Note: the PDK is modified. The flow below ran on ASAP7 with modified .lib files, in which the cells' delays, pin capacitances and power were randomly rescaled. The results are therefore not those of the original ASAP7. The other PDK files (.lef, .gds, wire RC) are unchanged.

File: src/rtl/lc3_alu_sequencer.sv
// ---------------------------------------------------------------------------
// lc3_alu_sequencer
//
// Control-side sequencer for an external, purely combinational LC-3 ALU.
// It accepts ADD/AND/NOT operate instructions over a valid/ready handshake.
// It also holds the 8x16 general-purpose register file, fetches operands,
// captures the ALU result, writes it back and updates the NZP codes.
// A legal instruction flows IDLE -> DECODE -> EXEC -> WB -> IDLE.
// An illegal opcode flows IDLE -> DECODE -> IDLE.
//
// Ports
//   Clk, Reset_n        clock, asynchronous active-low reset
//   Instr_Valid/Instr   instruction offer; Instr_Ready is high only in IDLE
//   Wr_En/Wr_Addr/Wr_Data  external register load, honoured only in IDLE
//   ALU_Result          result from the external ALU, sampled at end of EXEC
//   IR_Out, SR1_Data, SR2_Data, ALUK, SR2MUX   operands/control to the ALU
//   Done                one-cycle pulse in the writeback cycle
//   Illegal             one-cycle pulse in DECODE for an unsupported opcode
//   NZP                 condition codes {N,Z,P}
//   Dbg_Sel/Dbg_Data    combinational register-file read port
// ---------------------------------------------------------------------------
`timescale 1ns/1ps

module lc3_alu_sequencer (
    input  logic        Clk,
    input  logic        Reset_n,
    input  logic        Instr_Valid,
    input  logic [15:0] Instr,
    output logic        Instr_Ready,
    input  logic        Wr_En,
    input  logic [2:0]  Wr_Addr,
    input  logic [15:0] Wr_Data,
    input  logic [15:0] ALU_Result,
    output logic [15:0] IR_Out,
    output logic [15:0] SR1_Data,
    output logic [15:0] SR2_Data,
    output logic [1:0]  ALUK,
    output logic        SR2MUX,
    output logic        Done,
    output logic        Illegal,
    output logic [2:0]  NZP,
    input  logic [2:0]  Dbg_Sel,
    output logic [15:0] Dbg_Data
);

    typedef enum logic [1:0] {
        S_IDLE   = 2'd0,
        S_DECODE = 2'd1,
        S_EXEC   = 2'd2,
        S_WB     = 2'd3
    } state_t;

    localparam logic [3:0] OP_ADD = 4'b0001;
    localparam logic [3:0] OP_AND = 4'b0101;
    localparam logic [3:0] OP_NOT = 4'b1001;

    localparam logic [1:0] ALUK_ADD  = 2'b00;
    localparam logic [1:0] ALUK_AND  = 2'b01;
    localparam logic [1:0] ALUK_NOT  = 2'b10;
    localparam logic [1:0] ALUK_PASS = 2'b11;

    state_t      state;
    state_t      state_next;

    logic [15:0] ir;
    logic [15:0] sr1;
    logic [15:0] sr2;
    logic [15:0] result;
    logic [2:0]  nzp;
    logic [15:0] regs [8];

    logic        is_add;
    logic        is_and;
    logic        is_not;
    logic        legal;

    // The IR is stable from DECODE through WB, so the opcode decode can be
    // used directly in every busy state without a separate control register.
    assign is_add = (ir[15:12] == OP_ADD);
    assign is_and = (ir[15:12] == OP_AND);
    assign is_not = (ir[15:12] == OP_NOT);
    assign legal  = is_add | is_and | is_not;

    // ------------------------------------------------------------------
    // State register
    // ------------------------------------------------------------------
    // NOTE: sequential state uses non-blocking assignments so every
    // register samples pre-edge values, independent of statement order.
    always_ff @(posedge Clk or negedge Reset_n) begin
        if (!Reset_n) begin
            state <= S_IDLE;
        end else begin
            state <= state_next;
        end
    end

    // ------------------------------------------------------------------
    // Next-state and control outputs
    // ------------------------------------------------------------------
    // NOTE: every output of this block is given a default first; a missing
    // assignment on any path would otherwise infer a latch.
    always_comb begin
        state_next  = state;
        Instr_Ready = 1'b0;
        ALUK        = ALUK_PASS;
        SR2MUX      = 1'b0;
        Done        = 1'b0;
        Illegal     = 1'b0;

        case (state)
            S_IDLE: begin
                Instr_Ready = 1'b1;
                if (Instr_Valid) begin
                    state_next = S_DECODE;
                end
            end
            S_DECODE: begin
                if (legal) begin
                    state_next = S_EXEC;
                end else begin
                    Illegal    = 1'b1;
                    state_next = S_IDLE;
                end
            end
            S_EXEC: begin
                state_next = S_WB;
            end
            S_WB: begin
                Done       = 1'b1;
                state_next = S_IDLE;
            end
            default: begin
                state_next = S_IDLE;
            end
        endcase

        // ALU control is driven only while a legal instruction is in flight.
        if (state != S_IDLE && legal) begin
            if (is_add) begin
                ALUK = ALUK_ADD;
            end else if (is_and) begin
                ALUK = ALUK_AND;
            end else begin
                ALUK = ALUK_NOT;
            end
            // NOT has no second operand, so its IR[5] is a don't-care.
            SR2MUX = (is_add | is_and) & ir[5];
        end
    end

    // ------------------------------------------------------------------
    // Datapath: IR, operand latches, result, register file, NZP
    // ------------------------------------------------------------------
    // NOTE: the register file is reset explicitly because the architecture
    // defines all GPRs as zero after reset; this keeps it in flops rather
    // than an inferred RAM, which is fine at 8x16.
    always_ff @(posedge Clk or negedge Reset_n) begin
        if (!Reset_n) begin
            ir     <= '0;
            sr1    <= '0;
            sr2    <= '0;
            result <= '0;
            nzp    <= 3'b010;
            for (int i = 0; i < 8; i++) begin
                regs[i] <= '0;
            end
        end else begin
            case (state)
                S_IDLE: begin
                    if (Instr_Valid) begin
                        ir <= Instr;
                    end
                    // A load coinciding with an accept lands before DECODE
                    // reads the register file, so DECODE sees the new value.
                    if (Wr_En) begin
                        regs[Wr_Addr] <= Wr_Data;
                    end
                end
                S_DECODE: begin
                    if (legal) begin
                        sr1 <= regs[ir[8:6]];
                        sr2 <= regs[ir[2:0]];
                    end
                end
                S_EXEC: begin
                    result <= ALU_Result;
                end
                S_WB: begin
                    // Operands were latched in DECODE, so DR == SR is safe.
                    regs[ir[11:9]] <= result;
                    if (result[15]) begin
                        nzp <= 3'b100;
                    end else if (result == 16'h0000) begin
                        nzp <= 3'b010;
                    end else begin
                        nzp <= 3'b001;
                    end
                end
                default: begin
                end
            endcase
        end
    end

    assign IR_Out   = ir;
    assign SR1_Data = sr1;
    assign SR2_Data = sr2;
    assign NZP      = nzp;
    assign Dbg_Data = regs[Dbg_Sel];

endmodule

File: config.mk
export PLATFORM = asap7
export DESIGN_NAME = lc3_alu_sequencer
export DESIGN_NICKNAME = d
export VERILOG_FILES = /design/src/rtl/lc3_alu_sequencer.sv
export SDC_FILE = /design/constraint.sdc
export NUM_CORES = 1
export LEC_CHECK = 0
export ABC_AREA = 1
export ABC_CLOCK_PERIOD_IN_PS = 160
export BC_NLDM_LIB_FILES = /design/modified/asap7sc7p5t_AO_RVT_FF_nldm_211120.lib /design/modified/asap7sc7p5t_INVBUF_RVT_FF_nldm_220122.lib /design/modified/asap7sc7p5t_OA_RVT_FF_nldm_211120.lib /design/modified/asap7sc7p5t_SIMPLE_RVT_FF_nldm_211120.lib /design/modified/asap7sc7p5t_SEQ_RVT_FF_nldm_220123.lib
export BUFFER_PORTS_ARGS = -buffer_cell BUFx3_ASAP7_75t_R
export CAP_MARGIN = 20
export CORE_ASPECT_RATIO = 0.75
export CORE_MARGIN = 2.5
export CORE_UTILIZATION = 56
export CORNER = BC
export DETAILED_ROUTE_END_ITERATION = 10
export GPL_ROUTABILITY_DRIVEN = 0
export HOLD_SLACK_MARGIN = 6.0
export PLACE_DENSITY_LB_ADDON = 0.15
export SLEW_MARGIN = 20
export SYNTH_ARGS = -nofsm -noshare
export SYNTH_HDL_FRONTEND = slang
export SYNTH_SLANG_ARGS = --single-unit
File: constraint.sdc
# times in ps, capacitances in fF
create_clock -name Clk -period 160 [get_ports Clk]
set_clock_uncertainty 5 [all_clocks]
set_input_delay 32 -clock Clk [delete_from_list [all_inputs] [get_ports Clk]]
set_output_delay 32 -clock Clk [all_outputs]
set_load 2 [all_outputs]
File: asap7_excerpts/config.mk
# From asap7/config.mk (excerpt)
# The design's config.mk overrides what is set with ?=.
export DONT_USE_CELLS          = *x1p*_ASAP7* *xp*_ASAP7*
export DONT_USE_CELLS          += SDF* ICG*
export MIN_ROUTING_LAYER       ?= M2
export MIN_CLK_ROUTING_LAYER   ?= M4
export MAX_ROUTING_LAYER       ?= M7
File: asap7_excerpts/tech.lef
# From asap7/lef/asap7_tech_1x_201209.lef (excerpt)
LAYER M2
  TYPE ROUTING ;
  DIRECTION HORIZONTAL ;
  WIDTH 0.018 ;
  PITCH 0.045 0.036 ;
END M2
LAYER M3
  TYPE ROUTING ;
  DIRECTION VERTICAL ;
  PITCH 0.036 ;
  WIDTH 0.018 ;
END M3
LAYER M4
  TYPE ROUTING ;
  DIRECTION HORIZONTAL ;
  PITCH 0.048 ;
  WIDTH 0.024 ;
END M4
LAYER M5
  TYPE ROUTING ;
  DIRECTION VERTICAL ;
  PITCH 0.048 ;
  WIDTH 0.024 ;
END M5
LAYER M6
  TYPE ROUTING ;
  DIRECTION HORIZONTAL ;
  PITCH 0.064 ;
  WIDTH 0.032 ;
END M6
LAYER M7
  TYPE ROUTING ;
  DIRECTION VERTICAL ;
  PITCH 0.064 ;
  WIDTH 0.032 ;
  TYPE ROUTING ;
  DIRECTION VERTICAL ;
END M7
# From asap7/lef/asap7sc7p5t_28_R_1x_220121a.lef (excerpt)
SITE asap7sc7p5t
  CLASS CORE ;
  SIZE 0.054 BY 0.270 ;
END asap7sc7p5t
File: asap7_excerpts/setRC.tcl
# From asap7/setRC.tcl (excerpt)
# kohm/um and fF/um, for estimates until the routed wires are extracted.
set_layer_rc -layer M2 -resistance 4.62311E-02 -capacitance 1.84542E-01
set_layer_rc -layer M3 -resistance 3.63251E-02 -capacitance 1.53955E-01
set_layer_rc -layer M4 -resistance 2.03083E-02 -capacitance 1.89434E-01
set_layer_rc -layer M5 -resistance 1.93005E-02 -capacitance 1.71593E-01
set_layer_rc -layer M6 -resistance 1.18619E-02 -capacitance 1.76146E-01
set_layer_rc -layer M7 -resistance 1.25311E-02 -capacitance 1.47030E-01
set_wire_rc -signal -resistance 3.23151E-02 -capacitance 1.73323E-01
set_wire_rc -clock -resistance 5.13971E-02 -capacitance 1.44549E-01
File: asap7_excerpts/modified/cells.lib
/* Modified .lib (not the original ASAP7 values) */
/* An excerpt, not the whole library; the values are the modified ones that the flow read. Cells:
   for some kinds of gate, the type with the most total area after synthesis of the first run. Some
   cells of the worst setup path after layout of the first run are included. Delay tables are given
   for some arcs of that path, cut to the rows and columns near its slews and loads. The other
   tables are samples, cut to their first index points. All files have the units and conditions of
   the first. Everything else is left out. */
/* /design/modified/asap7sc7p5t_AO_RVT_FF_nldm_211120.lib (modified) */
library (asap7sc7p5t_AO_RVT_FF_nldm_211120) {
  delay_model : table_lookup;
  capacitive_load_unit (1,ff);
  leakage_power_unit : "1pW";
  time_unit : "1ps";
  voltage_unit : "1V";
  nom_voltage : 0.77;
  lu_table_template (delay_template_7x7_x1) {
    variable_1 : input_net_transition;
    variable_2 : total_output_net_capacitance;
  }
  cell (AO21x1_ASAP7_75t_R) {
    area : 0.08748;
    leakage_power () {
      value : 110.72;
    }
    pin (Y) {
      direction : output;
      function : "(A1 * A2) + (B)";
      timing () {
        related_pin : "A1";
        timing_sense : positive_unate;
        timing_type : combinational;
        cell_rise (delay_template_7x7_x1) {
          index_1 ("5, 10, 20");
          index_2 ("0.72, 1.44");
          values ( \
            "14.3974, 17.0535", \
            "15.4226, 18.0829", \
            "17.1199, 19.8289" \
          );
        }
      }
    }
    pin (A1) {
      direction : input;
      capacitance : 0.465006;
      rise_capacitance : 0.465006;
      fall_capacitance : 0.458698;
    }
    pin (A2) {
      direction : input;
      capacitance : 0.47563;
      rise_capacitance : 0.47563;
      fall_capacitance : 0.475501;
    }
    pin (B) {
      direction : input;
      capacitance : 0.475847;
      rise_capacitance : 0.470113;
      fall_capacitance : 0.475847;
    }
  }
}
/* /design/modified/asap7sc7p5t_INVBUF_RVT_FF_nldm_220122.lib (modified) */
library (asap7sc7p5t_INVBUF_RVT_FF_nldm_211120) {
  lu_table_template (delay_template_7x7_x1) {
    variable_1 : input_net_transition;
    variable_2 : total_output_net_capacitance;
  }
  cell (BUFx12f_ASAP7_75t_R) {
    area : 0.26244;
    pin (Y) {
      direction : output;
      function : "A";
      timing () {
        related_pin : "A";
        timing_sense : positive_unate;
        timing_type : combinational;
        cell_rise (delay_template_7x7_x1) {
          index_1 ("10, 20");
          index_2 ("5.76, 11.52");
          values ( \
            "14.0875, 16.0541", \
            "16.725, 18.7143" \
          );
        }
      }
    }
    pin (A) {
      direction : input;
      capacitance : 2.21149;
      rise_capacitance : 2.21149;
      fall_capacitance : 2.20737;
    }
  }
  cell (BUFx2_ASAP7_75t_R) {
    area : 0.0729;
    leakage_power () {
      value : 139.166;
    }
    pin (Y) {
      direction : output;
      function : "A";
    }
    pin (A) {
      direction : input;
      capacitance : 0.490486;
      rise_capacitance : 0.490486;
      fall_capacitance : 0.4902;
    }
  }
  cell (BUFx6f_ASAP7_75t_R) {
    area : 0.1458;
    pin (Y) {
      direction : output;
      function : "A";
      timing () {
        related_pin : "A";
        timing_sense : positive_unate;
        timing_type : combinational;
        cell_rise (delay_template_7x7_x1) {
          index_1 ("5, 10");
          index_2 ("2.88, 5.76");
          values ( \
            "11.8504, 13.651", \
            "13.5205, 15.312" \
          );
        }
      }
    }
    pin (A) {
      direction : input;
      capacitance : 1.13319;
      rise_capacitance : 1.13319;
      fall_capacitance : 1.13018;
    }
  }
  cell (INVx1_ASAP7_75t_R) {
    area : 0.04374;
    leakage_power () {
      value : 35.8778;
    }
    pin (Y) {
      direction : output;
      function : "!A";
      timing () {
        related_pin : "A";
        timing_sense : negative_unate;
        timing_type : combinational;
        cell_rise (delay_template_7x7_x1) {
          index_1 ("5, 10");
          index_2 ("0.72, 1.44, 2.88");
          values ( \
            "3.50068, 4.83177, 7.43825", \
            "4.49689, 5.96524, 8.55998" \
          );
        }
      }
    }
    pin (A) {
      direction : input;
      capacitance : 0.55381;
      rise_capacitance : 0.553779;
      fall_capacitance : 0.55381;
    }
  }
}
/* /design/modified/asap7sc7p5t_OA_RVT_FF_nldm_211120.lib (modified) */
library (asap7sc7p5t_OA_RVT_FF_nldm_211120) {
  lu_table_template (delay_template_7x7_x1) {
    variable_1 : input_net_transition;
    variable_2 : total_output_net_capacitance;
  }
  power_lut_template (power_template_7x7_x1) {
    variable_1 : input_transition_time;
    variable_2 : total_output_net_capacitance;
  }
  cell (OAI21x1_ASAP7_75t_R) {
    area : 0.11664;
    leakage_power () {
      value : 189.559;
    }
    pin (Y) {
      direction : output;
      function : "(!A1 * !A2) + (!B)";
      timing () {
        related_pin : "A1";
        timing_sense : negative_unate;
        timing_type : combinational;
        cell_rise (delay_template_7x7_x1) {
          index_1 ("5, 10, 20");
          index_2 ("0.72, 1.44");
          values ( \
            "5.71808, 7.15503", \
            "6.84714, 8.26155", \
            "8.73142, 10.4809" \
          );
        }
      }
      internal_power () {
        related_pin : "B";
        when : "(!A1 * A2)";
        rise_power (power_template_7x7_x1) {
          index_1 ("5, 10, 20");
          index_2 ("0.72, 1.44, 2.88");
          values ( \
            "0.515581, 0.52555, 0.539416", \
            "0.503637, 0.509652, 0.522363", \
            "0.503779, 0.508345, 0.513101" \
          );
        }
      }
    }
    pin (A1) {
      direction : input;
      capacitance : 0.929407;
      rise_capacitance : 0.929407;
      fall_capacitance : 0.91869;
    }
    pin (A2) {
      direction : input;
      capacitance : 0.80919;
      rise_capacitance : 0.808207;
      fall_capacitance : 0.80919;
    }
    pin (B) {
      direction : input;
      capacitance : 1.03417;
      rise_capacitance : 1.0337;
      fall_capacitance : 1.03417;
    }
  }
}
/* /design/modified/asap7sc7p5t_SIMPLE_RVT_FF_nldm_211120.lib (modified) */
library (asap7sc7p5t_SIMPLE_RVT_FF_nldm_250407) {
  lu_table_template (delay_template_7x7) {
    variable_1 : input_net_transition;
    variable_2 : total_output_net_capacitance;
  }
  power_lut_template (power_template_7x7) {
    variable_1 : input_transition_time;
    variable_2 : total_output_net_capacitance;
  }
  cell (AND3x1_ASAP7_75t_R) {
    area : 0.08748;
    cell_leakage_power : 63.8375;
    leakage_power () {
      value : 63.8375;
    }
    pin (Y) {
      direction : output;
      function : "(A * B * C)";
      timing () {
        related_pin : "A";
        timing_sense : positive_unate;
        timing_type : combinational;
        cell_rise (delay_template_7x7) {
          index_1 ("5, 10");
          index_2 ("0.72, 1.44");
          values ( \
            "16.1947, 18.8268", \
            "17.4858, 20.1032" \
          );
        }
      }
    }
    pin (A) {
      direction : input;
      capacitance : 0.594523;
      rise_capacitance : 0.593704;
      fall_capacitance : 0.594523;
    }
    pin (B) {
      direction : input;
      capacitance : 0.557327;
      rise_capacitance : 0.557327;
      fall_capacitance : 0.547161;
    }
    pin (C) {
      direction : input;
      capacitance : 0.587329;
      rise_capacitance : 0.587329;
      fall_capacitance : 0.576465;
    }
  }
  cell (NAND2x1_ASAP7_75t_R) {
    area : 0.08748;
    cell_leakage_power : 82.5158;
    leakage_power () {
      value : 82.5158;
    }
    pin (Y) {
      direction : output;
      function : "(!A) + (!B)";
      timing () {
        related_pin : "A";
        timing_sense : negative_unate;
        timing_type : combinational;
        cell_rise (delay_template_7x7) {
          index_1 ("5, 10");
          index_2 ("0.72, 1.44, 2.88");
          values ( \
            "7.98759, 10.0499, 14.0588", \
            "9.6758, 11.7504, 15.7866" \
          );
        }
      }
    }
    pin (A) {
      direction : input;
      capacitance : 1.14372;
      rise_capacitance : 1.14372;
      fall_capacitance : 1.10803;
    }
    pin (B) {
      direction : input;
      capacitance : 1.14538;
      rise_capacitance : 1.14368;
      fall_capacitance : 1.14538;
    }
  }
  cell (NOR2x1_ASAP7_75t_R) {
    area : 0.08748;
    cell_leakage_power : 58.7173;
    leakage_power () {
      value : 58.7173;
    }
    pin (Y) {
      direction : output;
      function : "(!A * !B)";
      internal_power () {
        related_pin : "B";
        rise_power (power_template_7x7) {
          index_1 ("5, 10, 20");
          index_2 ("0.72, 1.44, 2.88");
          values ( \
            "1.12476, 1.15075, 1.17166", \
            "1.09586, 1.11742, 1.14582", \
            "1.09075, 1.10169, 1.11981" \
          );
        }
      }
    }
    pin (A) {
      direction : input;
      capacitance : 0.904235;
      rise_capacitance : 0.873783;
      fall_capacitance : 0.904235;
    }
    pin (B) {
      direction : input;
      capacitance : 0.916478;
      rise_capacitance : 0.916478;
      fall_capacitance : 0.914851;
    }
  }
  cell (NOR2x2_ASAP7_75t_R) {
    area : 0.1458;
    pin (Y) {
      direction : output;
      function : "(!A * !B)";
      timing () {
        related_pin : "B";
        timing_sense : negative_unate;
        timing_type : combinational;
        cell_rise (delay_template_7x7) {
          index_1 ("5, 10");
          index_2 ("1.44, 2.88, 5.76");
          values ( \
            "6.09016, 8.06951, 11.8775", \
            "7.48035, 9.57951, 13.4041" \
          );
        }
      }
    }
    pin (A) {
      direction : input;
      capacitance : 1.7499;
      rise_capacitance : 1.69219;
      fall_capacitance : 1.7499;
    }
    pin (B) {
      direction : input;
      capacitance : 1.84806;
      rise_capacitance : 1.84806;
      fall_capacitance : 1.84456;
    }
  }
  cell (OR4x1_ASAP7_75t_R) {
    area : 0.10206;
    cell_leakage_power : 105.167;
    leakage_power () {
      value : 105.167;
    }
    pin (Y) {
      direction : output;
      function : "(A) + (B) + (C) + (D)";
      timing () {
        related_pin : "A";
        timing_sense : positive_unate;
        timing_type : combinational;
        cell_rise (delay_template_7x7) {
          index_1 ("5, 10");
          index_2 ("0.72, 1.44, 2.88");
          values ( \
            "12.385, 14.9422, 19.7379", \
            "14.1546, 16.7148, 21.5246" \
          );
        }
      }
    }
    pin (A) {
      direction : input;
      capacitance : 0.545252;
      rise_capacitance : 0.545252;
      fall_capacitance : 0.543965;
    }
    pin (B) {
      direction : input;
      capacitance : 0.509325;
      rise_capacitance : 0.49978;
      fall_capacitance : 0.509325;
    }
    pin (C) {
      direction : input;
      capacitance : 0.508237;
      rise_capacitance : 0.497723;
      fall_capacitance : 0.508237;
    }
    pin (D) {
      direction : input;
      capacitance : 0.523268;
      rise_capacitance : 0.511836;
      fall_capacitance : 0.523268;
    }
  }
  cell (TIEHIx1_ASAP7_75t_R) {
    area : 0.04374;
    cell_leakage_power : 1.44429;
    leakage_power () {
      value : 1.44429;
    }
    pin (H) {
      direction : output;
      function : "1";
    }
  }
}
/* /design/modified/asap7sc7p5t_SEQ_RVT_FF_nldm_220123.lib (modified) */
library (asap7sc7p5t_SEQ_RVT_FF_nldm_220123) {
  lu_table_template (delay_template_7x7) {
    variable_1 : input_net_transition;
    variable_2 : total_output_net_capacitance;
  }
  power_lut_template (passive_power_template_7x1) {
    variable_1 : input_transition_time;
  }
  cell (DFFASRHQNx1_ASAP7_75t_R) {
    area : 0.37908;
    leakage_power () {
      value : 371.808;
    }
    pin (QN) {
      direction : output;
      function : "IQN";
      timing () {
        related_pin : "CLK";
        timing_sense : non_unate;
        timing_type : rising_edge;
        cell_fall (delay_template_7x7) {
          index_1 ("5, 10, 20");
          index_2 ("2.88, 5.76");
          values ( \
            "34.5999, 41.7285", \
            "35.7379, 42.8644", \
            "37.8133, 44.9402" \
          );
        }
      }
    }
    pin (CLK) {
      direction : input;
      capacitance : 0.518247;
      rise_capacitance : 0.518247;
      fall_capacitance : 0.518047;
      internal_power () {
        when : "(!D * !RESETN * !SETN * !QN)";
        rise_power (passive_power_template_7x1) {
          index_1 ("5, 10, 20");
          values ( \
            "0.545235, 0.537346, 0.529704" \
          );
        }
      }
    }
    pin (D) {
      direction : input;
      capacitance : 0.642132;
      rise_capacitance : 0.642132;
      fall_capacitance : 0.639126;
    }
    pin (RESETN) {
      direction : input;
      capacitance : 0.826996;
      rise_capacitance : 0.826996;
      fall_capacitance : 0.824312;
    }
    pin (SETN) {
      direction : input;
      capacitance : 1.19939;
      rise_capacitance : 1.19697;
      fall_capacitance : 1.19939;
    }
    ff (IQN,IQNN) {
      clear : "!SETN";
      clocked_on : "CLK";
      next_state : "!D";
      preset : "!RESETN";
    }
  }
}
(results with the modified .lib)
### Use of the excerpt's cells after synthesis of the first run

Cells by type
* OAI21x1: count 644, area 75.116 um^2
* DFFASRHQNx1: count 197, area 74.679 um^2
* NOR2x1: count 222, area 19.421 um^2
* INVx1: count 386, area 16.884 um^2
* NAND2x1: count 165, area 14.434 um^2
* BUFx2: count 117, area 8.529 um^2
* AO21x1: count 66, area 5.774 um^2
* BUFx6f: count 13, area 1.895 um^2
* NOR2x2: count 10, area 1.458 um^2
* BUFx12f: count 5, area 1.312 um^2
* OR4x1: count 1, area 0.102 um^2
* AND3x1: count 1, area 0.087 um^2
* TIEHIx1: count 1, area 0.044 um^2
* types not in the excerpt (17): count 269, area 35.050 um^2
* all cells: count 2097, area 254.786 um^2

### Cell delays on the worst setup path of the routed design of the first run

Extracted parasitics: loads include the wires, and delays are computed at the effective capacitance, not at the whole load.

* kind: register to output
* clock arrival at the launching flip-flop: 63.1 ps

Arcs
* DFFASRHQNx1: pins CLK -> QN, edges rise -> fall, input wire delay 0.0 ps, slew at the input 13.2 ps, fanout 3, load capacitance 3.51 fF, arc delay 37.9 ps
* BUFx6f: pins A -> Y, edges fall -> fall, input wire delay 0.1 ps, slew at the input 22.8 ps, fanout 2, load capacitance 3.85 fF, arc delay 18.3 ps
* NOR2x2: pins B -> Y, edges fall -> rise, input wire delay 1.2 ps, slew at the input 8.9 ps, fanout 2, load capacitance 2.84 fF, arc delay 9.1 ps
* BUFx12f: pins A -> Y, edges rise -> rise, input wire delay 0.2 ps, slew at the input 12.4 ps, fanout 2, load capacitance 3.72 fF, arc delay 13.9 ps
* BUFx6f: pins A -> Y, edges rise -> rise, input wire delay 0.8 ps, slew at the input 6.6 ps, fanout 2, load capacitance 2.08 fF, arc delay 11.8 ps
* BUFx6f: pins A -> Y, edges rise -> rise, input wire delay 0.3 ps, slew at the input 5.8 ps, fanout 1, load capacitance 2.51 fF, arc delay 11.8 ps

* data arrival time: 169.0 ps
* data required time: 123.0 ps
* slack: -46.0 ps

(results with the modified .lib)
==> results.py, run 1 <==
metrics = {
    "status": {
        "status": "finished with violations",
        "violations": "negative setup slack",
    },
    "placement": {
        "io_buffers": 130,
        "dp.cells": 2535,
        "dp_hpwl_um": 6070,
        "dpl_worst_slack_ps": -23.1,
        "dpl_cell_area_um2": 281,
    },
    "timing": {
        "slew_headroom": 0.599,
        "fin_ws_ps": -46.0,
        "setup-violations-final": 188,
        "finalCritPeriodShare": 1.29,
        "rsz0062_at_grt": "yes",
        "hold_viol_final": 0,
        "min_period_ps": 206,
        "tightest_slew_ps": 128,
        "maxSlewViolCount": 0,
        "fmax_mhz": 4850,
    },
    "synthesis": {
        "netlist_instances": 2097,
        "synth.distinct_cells": 30,
        "synth_seq_cells": 197,
        "yosysSeqAreaShare": 0.293,
        "yosys-top-cells-area": "OAI21x1 29%, DFFASRHQNx1 29%, NOR2x1 7.6%, INVx1 6.6%, NAND2x1 5.7%",
        "synth.avg_cell_area_um2": 0.122,
        "syn_area_um2": 255,
        "ys_warn_count": 1,
        "yosysTopAreaCell": "OAI21x1",
        "synth_top_area_frac": 0.295,
    },
    "critical_path": {
        "criticalPathCategory": "register to output port",
        "rrSetupSlack_ps": -33,
        "path_buf_inv": 4,
        "cpPeakStageDelay_ps": 38,
        "path_delay_family": "buffers and inverters",
        "critical_path_arrival_ps": 169,
        "worst_ep_required_time_ps": 123,
        "crit_path_start_kind": "register",
        "cp_max_fo": 3,
        "cp_cell_sequence": "BUFx6f, NOR2x2, BUFx12f, BUFx6f, BUFx6f",
        "slowest_stage": "DFFASRHQNx1",
        "worst_setup_path_end_kind": "output port",
        "cpMostUsedCell": "BUFx6f",
    },
    "clocking": {
        "clk_latency_ps": 65,
        "cts-root-buf": "BUFx8",
        "htree_levels": 4,
        "clkSinkCount": 197,
        "clk_pin_slew_ps": 13,
        "cts-buffers-inserted": 17,
        "tritoncts": "built",
        "clockBufferDepth": 2,
    },
    "power": {
        "power.density_nw_per_um2": 62900,
        "p_leak_nw": 276,
        "p_seq_frac": 0.274,
        "ir_drop_mv": 23.2,
        "clockPowerShare": 0.140,
        "p_switching_w": 0.00695,
        "switching_share": 0.355,
        "p_total_w": 0.0196,
        "pwr-share-comb": 0.586,
        "internal-power_w": 0.0126,
    },
    "drt": {
        "ant_nets": 0,
        "dr.pass1.iters": 4,
        "viasPerCell": 7.96,
        "drc": 0,
        "drtIter0Drc": 413,
        "vias": 22000,
        "wire_per_inst_um": 3.03,
        "routed_wl_um": 8390,
    },
    "min_path": {
        "min_path_type": "input port to asynchronous set/reset pin",
    },
    "global_route": {
        "grt_pass1_wl_um": 11900,
        "grt_pass1_vias": 18900,
        "grt-ovfl-total": 0,
        "grt_use_total": 0.141,
        "grt_max_degree": 43,
    },
    "finish": {
        "n_antenna_cell": 0,
        "n_fill_cell": 2275,
        "nets": 2678,
        "drive_gt1_frac": 0.264,
        "finalInstanceArea_um2": 312,
        "fin_cells": 2767,
        "synthToLayoutAreaGrowth_pct": 22.3,
    },
    "run": {
        "cap_violations": 0,
    },
    "floorplan": {
        "start_util": 0.573,
        "placementRows": 67,
        "fp.coreArea_um2": 444,
        "die_y_um": 23.5,
        "dieArea_um2": 695,
        "num_io_pins": 131,
        "die_w_um": 29.6,
    },
}
[metal layers]
metal,GRT usage,vias up,wire length [µm]
M2,0.321,12100,2640
M7,0,-,0
M6,0,0,0
M1,-,7563,-
M5,0.0293,2,238
M4,0.0643,194,1520
M3,0.273,2194,3990
[path summary, 6_finish.rpt]
check,start,end,cells past startpoint
max in group asynchronous,Reset_n,regs[126]$_DFFE_PN0P_,3
min in group Clk,Wr_Data[15],regs[127]$_DFFE_PN0P_,5
worst max register to register,state[1]$_DFFE_PN0P_,regs[120]$_DFFE_PN0P_,10
worst min register to register,result[11]$_DFFE_PN0P_,result[11]$_DFFE_PN0P_,1
worst max-delay path,state[0]$_DFFE_PN0P_,Done,5
worst min-delay path,Reset_n,SR2_Data[11]$_DFFE_PN0P_,3
[worst register-to-register path, stage delays in order (launching register included)]
cell and delay, ps:
DFFASRHQNx1 38, BUFx3 20, BUFx6f 14, OAI21x1 16
BUFx3 21, NOR2x2 13, BUFx12f 20, NAND2x2 18
OAI21x1 7, INVx1 7, OAI21x1 6
[layout by cell type, fill, tap and decap left out, types with 6 or more instances in the layout]
| cell type | synthesis | final |
|---|---|---|
| OA21x2 | 16 | 16 |
| AOI211x1 | 28 | 28 |
| NOR2x2 | 10 | 12 |
| BUFx2 | 117 | 125 |
| OA211x2 | 32 | 32 |
| BUFx6f | 13 | 99 |
| INVx3 | 6 | 15 |
| OAI22x1 | 49 | 49 |
| NOR3x1 | 32 | 32 |
| DFFASRHQNx1 | 197 | 197 |
| INVx1 | 386 | 356 |
| TIEHIx1 | 1 | 197 |
| NAND3x2 | 5 | 6 |
| BUFx12f | 5 | 16 |
| AO21x1 | 66 | 66 |
| NAND3x1 | 16 | 15 |
| INVx4 | 2 | 14 |
| NOR2x1 | 222 | 220 |
| OAI21x1 | 644 | 644 |
| NAND2x1 | 165 | 126 |
| NAND2x2 | 5 | 44 |
| BUFx16f | 0 | 16 |
| INVx2 | 22 | 38 |
| BUFx3 | 28 | 239 |
[registers in the layout (all words and copies together) (netlist names)]
signal	flops
IR_Out	16
NZP	3
SR1_Data	16
SR2_Data	16
regs	128
result	16
state	2
[cell usage after synthesis, drive strengths merged]
| cell type | instances |
|---|---|
| BUF | 181 |
| OA21 | 16 |
| AO21 | 66 |
| NOR3 | 32 |
| TIEHI | 1 |
| OAI21 | 644 |
| AND3 | 1 |
| NOR2 | 232 |
| AOI21 | 4 |
| OR4 | 1 |
| OA22 | 5 |
| DFFASRHQN | 197 |
| INV | 416 |
| NAND2 | 170 |
| OAI22 | 49 |
| OA211 | 32 |
| AOI211 | 28 |
| AOI22 | 1 |
| NAND3 | 21 |
[what timing repair did]
| action | 4_1_cts | 5_1_grt |
|---|---|---|
| gates cloned | 2 | 10 |
| gates resized for setup | 87 | 115 |
| hold endpoints to repair | 186 | 0 |
| hold buffers | 124 | 0 |
| setup buffers | 46 | 24 |
| pin swaps | 15 | 83 |
| setup endpoints to repair | 159 | 221 |
[metrics by stage]
step	util	TNS, ps	hold WS (ps)
2_1_floorplan	-	0	7.91
3_3_place_gp	0.631	-530	24.2
3_5_place_dp	0.631	-577	24.3
4_1_cts	0.685	-3883	6.09
5_1_grt	0.701	-5096	8.22
6_report	0.701	-4018	10.2
[cell families after synthesis]
kind of cell           share of synthesized area
buffers and inverters                      0.138
DFF                                        0.293
and+or+nand+nor                            0.178
AOI/OAI and AO/OA                          0.391
other                                   0.000172
[power groups by stage]
| stage | clock network [W] | logic (W) | registers, W |
|---|---|---|---|
| floorplan | 0 | 0.00789 | 0.00525 |
| global placement | 0 | 0.00985 | 0.00547 |
| detailed placement | 0 | 0.00995 | 0.00548 |
| CTS | 0.00274 | 0.0110 | 0.00535 |
| global route | 0.00281 | 0.0118 | 0.00540 |
| finish | 0.00275 | 0.0115 | 0.00537 |
[area by class of cell]
| class | count | area (µm²) | area share |
|---|---|---|---|
| Multi-Input combinational cell | 1302 | 148 | 0.474 |
| Sequential cell | 197 | 74.7 | 0.240 |
| Timing Repair Buffer | 485 | 49.3 | 0.158 |
| Inverter | 416 | 19.6 | 0.0630 |
| Tie cell | 197 | 8.62 | 0.0277 |
| Clock buffer | 18 | 5.41 | 0.0174 |
| Tap cell | 134 | 3.91 | 0.0125 |
| Clock inverter | 14 | 2.22 | 0.00711 |
| Timing Repair inverter | 4 | 0.292 | 0.000936 |
No activity file was read; power rests on OpenSTA's default activity.
==> run 2, diff against run 1 <==
--- a/config.mk
+++ b/config.mk
@@ -17,7 +17,7 @@
 export DETAILED_ROUTE_END_ITERATION = 10
 export GPL_ROUTABILITY_DRIVEN = 0
 export HOLD_SLACK_MARGIN = 6.0
-export PLACE_DENSITY_LB_ADDON = 0.15
+export PLACE_DENSITY = 0.79
 export SLEW_MARGIN = 20
 export SYNTH_ARGS = -nofsm -noshare
 export SYNTH_HDL_FRONTEND = slang
==> constraint.sdc (replaced) <==
# times in ps, capacitances in fF
create_clock -name Clk -period 160 [get_ports Clk]
set_clock_uncertainty 5 [all_clocks]
set_input_delay 0 -clock Clk [delete_from_list [all_inputs] [get_ports Clk]]
set_output_delay 0 -clock Clk [all_outputs]
set_load 2 [all_outputs]
(results with the modified .lib)
==> run 2 against run 1 <==
  * The run still ends with negative setup slack unresolved
  * Final cell count is 5.7% higher
  * Register-to-register slack gained 4 ps
  * Setup slack improved by 14 ps
  * Global-route usage decreased by 0.70 points
  * Total power grew 1.5%
  * Die area unchanged
  * Non-clock buffer count rose by 154
==> results.py, run 2 (synthesis gave the netlist of run 1 again) <==
metrics = {
    "status": {
        "status": "finished with violations",
        "violations": "negative setup slack",
    },
    "global_route": {
        "grt_use_total": 0.134,
        "grt-ovfl-total": 0,
        "grt_pass1_wl_um": 11600,
        "grt_pass1_vias": 19600,
        "grt_max_degree": 65,
    },
    "clocking": {
        "clkSinkCount": 197,
        "tritoncts": "built",
        "clockBufferDepth": 2,
        "clk_latency_ps": 65,
        "htree_levels": 4,
        "cts-root-buf": "BUFx8",
        "clk_pin_slew_ps": 14,
        "cts-buffers-inserted": 17,
    },
    "finish": {
        "largest_reg_flops": 128,
        "nets": 2835,
        "final_cell_mix": "644 x OAI21x1, 345 x INVx1, 278 x BUFx2, 247 x BUFx3, 219 x NOR2x1",
        "n_antenna_cell": 0,
        "drive_gt1_frac": 0.327,
        "top_register": "regs",
        "synthToLayoutAreaGrowth_pct": 28.6,
        "fin_util": 0.737,
        "final_common_cell": "OAI21x1",
    },
    "drt": {
        "routed_wl_um": 8110,
        "viasPerCell": 7.67,
        "dr.pass1.iters": 4,
        "drtIter0Drc": 446,
        "wire_per_inst_um": 2.77,
        "vias": 22400,
        "ant_nets": 0,
        "drc": 0,
    },
    "power": {
        "p_switching_w": 0.00706,
        "ir_drop_mv": 25.1,
        "internal-power_w": 0.0128,
        "switching_share": 0.355,
        "power.density_nw_per_um2": 60700,
        "p_seq_frac": 0.271,
        "p_leak_nw": 295,
        "p_total_w": 0.0199,
        "pwr-share-comb": 0.585,
        "clockPowerShare": 0.144,
    },
    "min_path": {
        "hold_path_startpoint": "Wr_Data[11]",
        "min_path_type": "input port to register",
    },
    "floorplan": {
        "num_io_pins": 131,
        "placementRows": 67,
        "start_util": 0.573,
        "fp.coreArea_um2": 444,
        "dieArea_um2": 695,
        "die_w_um": 29.6,
        "die_y_um": 23.5,
    },
    "placement": {
        "dp_hpwl_um": 5590,
        "io_buffers": 130,
    },
    "critical_path": {
        "worst_ep_required_time_ps": 155,
        "path_buf_inv": 4,
        "criticalPathCategory": "register to output port",
        "cp_cell_sequence": "BUFx6f, INVx4, NOR2x2, BUFx6f, OR4x1, BUFx3",
        "cp_max_fo": 3,
        "cpMostUsedCell": "BUFx6f",
        "slowest_stage": "DFFASRHQNx1",
        "worst_setup_path_end_kind": "output port",
        "critical_path_arrival_ps": 187,
        "cpPeakStageDelay_ps": 33,
        "cp-startpoint": "state[1]$_DFFE_PN0P_",
        "r2r_start": "state[0]$_DFFE_PN0P_",
        "path_delay_family": "buffers and inverters",
        "crit_path_start_kind": "register",
    },
    "timing": {
        "slew_headroom": 0.586,
        "rsz0062_at_grt": "yes",
        "min_period_ps": 192,
        "setup-violations-final": 166,
        "maxSlewViolCount": 0,
        "setup_tns_ps": -3240,
        "hold_viol_final": 0,
        "finalCritPeriodShare": 1.20,
        "fin_ws_ps": -31.6,
        "tightest_slew_ps": 133,
        "fmax_mhz": 5220,
    },
    "run": {
        "cap_violations": 0,
    },
}
[run 2: cell types whose count changed in the layout (fill, tap and decap cells not counted), sizes merged]
cell     delta
INV         +3
BUF       +153
CKINVDC     +1
[run 2: power groups by stage]
stage	combinational [W]	sequential, W	clock (W)
2_1_floorplan	0.00789	0.00525	0
3_3_place_gp	0.00957	0.00546	0
3_5_place_dp	0.00971	0.00549	0
4_1_cts	0.0109	0.00536	0.00284
5_1_grt	0.0120	0.00542	0.00290
6_report	0.0116	0.00539	0.00286
[run 2: timing repair]
action                                  CTS  global route
gates cloned                             11            13
endpoints found under the setup margin  156           197
hold buffers                            286             0
hold endpoints to repair                358             0
setup buffers                            40            34
pin swaps                                54            54
gates resized for setup                 182           107
[run 2: area by class of cell]
cell class | instances | area [µm²]
tie | 197 | 8.62
clock inverter | 15 | 2.90
fill | 1923 | 117
sequential | 197 | 74.7
inverter | 416 | 19.8
timing repair inverter | 7 | 0.496
clock buffer | 17 | 5.31
multi-input combinational | 1302 | 151
timing repair buffer | 639 | 61.1
tap | 134 | 3.91
[run 2: layer usage]
metal  track usage  wire [µm]  vias to the layer above
M7               0          0                        -
M2           0.307       2420                    12100
M5          0.0275        257                        9
M6               0          6                        0
M4          0.0697       1620                      195
M3           0.252       3800                     2257
M1               -          -                     7871
[run 2: path summary, 6_finish.rpt]
path                                                  to  slack, ps  cells after the start
min in group asynchronous       SR1_Data[12]$_DFFE_PN0P_         15                      5
worst max register to register      regs[80]$_DFFE_PN0P_        -29                     10
worst min register to register   SR2_Data[6]$_DFFE_PN0P_         25                      3
worst max-delay path                             ALUK[0]        -32                      6
max in group asynchronous           regs[97]$_DFFE_PN0P_         55                      6
worst min-delay path                regs[59]$_DFFE_PN0P_         10                      8
[run 2: worst min-delay path, cell delays in order]
cell and delay [ps]:
BUFx2 11, BUFx2 13, BUFx3 13, BUFx2 25, NAND2x2 14, OAI21x1 3, INVx1 3, OAI21x1 5
[run 2: per-stage QoR]
step / worst slack [ps] / cells / hold slack [ps] / instance area (µm²)
3_3_place_gp: -3.54 / 2518 / 8.32 / 278
2_1_floorplan: 2.67 / 2293 / -24.1 / 263
3_5_place_dp: -5.68 / 2518 / 8.56 / 278
6_report: -31.6 / 2924 / 10.4 / 328
4_1_cts: -33.2 / 2887 / 6.48 / 320
5_1_grt: -37.1 / 2924 / 9.67 / 328
==> run 3, diff against run 2 <==
--- a/config.mk
+++ b/config.mk
@@ -11,7 +11,7 @@
 export BUFFER_PORTS_ARGS = -buffer_cell BUFx3_ASAP7_75t_R
 export CAP_MARGIN = 20
 export CORE_ASPECT_RATIO = 0.75
-export CORE_MARGIN = 2.5
+export CORE_MARGIN = 1.2
 export CORE_UTILIZATION = 56
 export CORNER = BC
 export DETAILED_ROUTE_END_ITERATION = 10
==> constraint.sdc (replaced) <==
# times in ps, capacitances in fF
create_clock -name Clk -period 160 [get_ports Clk]
set_clock_uncertainty 5 [all_clocks]
set_input_delay 0 -clock Clk [delete_from_list [all_inputs] [get_ports Clk]]
set_output_delay 0 -clock Clk [all_outputs]
set_load 10 [all_outputs]
(results with the modified .lib)
==> run 3 against run 2 <==
  * The flow still finishes with violations (negative setup slack)
  * Critical path type unchanged
  * Total power rose by 8.1%
  * Setup slack worse by 1.2 ps
  * Final cell count up 0.51%
  * Critical endpoint unchanged
  * Hold slack got worse by 3.8 ps
  * Largest power group unchanged
  * Design area decreased by 0.16%
  * Highest routed layer unchanged
  * Register-to-register slack about the same
  * Wire length is 1.5% higher
  * Global-route usage grew 3.3 points
  * Critical path depth decreased by 1
  * Combinational power is 15% higher
==> results.py, run 3 (synthesis gave the netlist of run 1 again) <==
metrics = {
    "critical_path": {
        "worst_ep_required_time_ps": 155,
        "worst_setup_path_end_kind": "output port",
        "r2r_start": "state[0]$_DFFE_PN0P_",
        "slowest_stage": "DFFASRHQNx1",
        "rrSetupSlack_ps": -29,
        "cp-startpoint": "state[0]$_DFFE_PN0P_",
        "cpMostUsedCell": "BUFx6f",
        "cpPeakStageDelay_ps": 36,
        "cp_max_fo": 4,
        "criticalPathCategory": "register to output port",
        "cp_cell_sequence": "INVx3, NOR2x2, BUFx6f, OR4x1, BUFx6f",
        "critical_path_arrival_ps": 188,
        "crit_path_start_kind": "register",
    },
    "finish": {
        "largest_reg_flops": 128,
        "drive_gt1_frac": 0.305,
        "n_antenna_cell": 0,
        "nets": 2850,
        "final_cell_mix": "644 x OAI21x1, 352 x INVx1, 264 x BUFx2, 235 x BUFx3, 216 x NOR2x1",
        "top_register": "regs",
        "synthToLayoutAreaGrowth_pct": 28.4,
        "final_common_cell": "OAI21x1",
        "fin_util": 0.736,
        "n_fill_cell": 1891,
    },
    "min_path": {
        "hold_path_startpoint": "Wr_Data[5]",
        "min_path_type": "input port to register",
    },
    "drt": {
        "wire_per_inst_um": 2.80,
        "dr.pass1.iters": 4,
        "ant_nets": 0,
        "drtIter0Drc": 524,
        "drc": 0,
        "vias": 22800,
        "viasPerCell": 7.76,
        "routed_wl_um": 8230,
    },
    "placement": {
        "io_buffers": 130,
        "dpl_worst_slack_ps": -3.45,
        "dp_hpwl_um": 5390,
    },
    "power": {
        "internal-power_w": 0.0137,
        "clockPowerShare": 0.130,
        "p_seq_frac": 0.249,
        "switching_share": 0.365,
        "pwr-share-comb": 0.621,
        "ir_drop_mv": 27.8,
        "p_leak_nw": 299,
        "p_switching_w": 0.00783,
        "power.density_nw_per_um2": 65700,
        "p_total_w": 0.0215,
    },
    "clocking": {
        "clkSinkCount": 197,
        "htree_levels": 4,
        "clockBufferDepth": 2,
        "clk_latency_ps": 66,
        "cts-buffers-inserted": 17,
        "clk_pin_slew_ps": 15,
        "tritoncts": "built",
        "cts-root-buf": "BUFx8",
    },
    "timing": {
        "finalCritPeriodShare": 1.21,
        "slew_headroom": 0.691,
        "fin_ws_ps": -32.8,
        "hold_viol_final": 0,
        "fmax_mhz": 5190,
        "rsz0062_at_grt": "yes",
        "min_period_ps": 193,
        "maxSlewViolCount": 0,
        "tightest_slew_ps": 98.9,
        "setup-violations-final": 184,
    },
    "floorplan": {
        "num_io_pins": 131,
        "die_y_um": 20.9,
        "fp.coreArea_um2": 444,
        "start_util": 0.573,
        "dieArea_um2": 564,
        "die_w_um": 27.0,
        "placementRows": 67,
    },
    "global_route": {
        "grt_max_degree": 42,
        "grt-ovfl-total": 0,
        "grt_pass1_wl_um": 11600,
        "grt_use_total": 0.166,
        "grt_pass1_vias": 19800,
    },
    "run": {
        "cap_violations": 0,
    },
    "status": {
        "status": "finished with violations",
        "violations": "negative setup slack",
    },
}
run 3: power by group through the flow:
stage / Sequential [W] / Combinational (W) / Clock (W)
finish: 0.00536 / 0.0133 / 0.00278
global route: 0.00538 / 0.0137 / 0.00282
CTS: 0.00534 / 0.0121 / 0.00275
detailed placement: 0.00548 / 0.0104 / 0
global placement: 0.00545 / 0.0103 / 0
floorplan: 0.00525 / 0.00871 / 0
run 3: final timing paths:
path / to / cells after the start
setup / recovery: ALUK[0] / 5
hold / removal: regs[117]$_DFFE_PN0P_ / 8
setup reg to reg: regs[44]$_DFFE_PN0P_ / 10
hold reg to reg: SR2_Data[7]$_DFFE_PN0P_ / 3
max in group asynchronous: NZP[1]$_DFFE_PN1P_ / 6
min in group asynchronous: regs[68]$_DFFE_PN0P_ / 5
run 3: critical path, delay by kind of cell (launching register included):
family        cells  cell delay (ps)
buf+inv           3               43
flops             1               36
simple gates      2               40
run 3: metrics by stage:
step / hold WS, ps / setup TNS, ps / instance area [µm²] / std cells
final: 6.63 / -2931 / 327 / 2939
after global routing: 8.20 / -3525 / 327 / 2939
after CTS: 6.08 / -2403 / 317 / 2863
after detailed placement: 9.33 / -66.8 / 276 / 2496
after global placement: 9.24 / -1.94 / 276 / 2496
after floorplan: -24.1 / -25.2 / 264 / 2293
run 3: layer usage:
layer	track usage	wire length [µm]	up-vias
M7	0	0	-
M6	0	11	0
M5	0.0290	260	10
M4	0.0838	1670	269
M3	0.320	3880	2479
M2	0.381	2410	12100
M1	-	-	7907
run 3: timing repair:
item	4_1_cts	5_1_grt
gates resized for setup	213	82
hold buffers	266	0
pin swaps	82	40
gates cloned	23	11
endpoints found under the hold margin	358	0
setup buffers	46	71
setup endpoints to repair	143	204
run 3: layout make-up:
cell class | count | area [µm²] | area share
clock inverters | 11 | 1.28 | 0.00392
flip-flops and latches | 197 | 74.7 | 0.228
repair inverters | 12 | 0.875 | 0.00267
inverters | 416 | 19.7 | 0.0602
well taps | 134 | 3.91 | 0.0119
multi-input cells | 1302 | 147 | 0.448
repair buffers | 649 | 65.7 | 0.201
clock buffers | 21 | 5.72 | 0.0175
tie cells | 197 | 8.62 | 0.0263
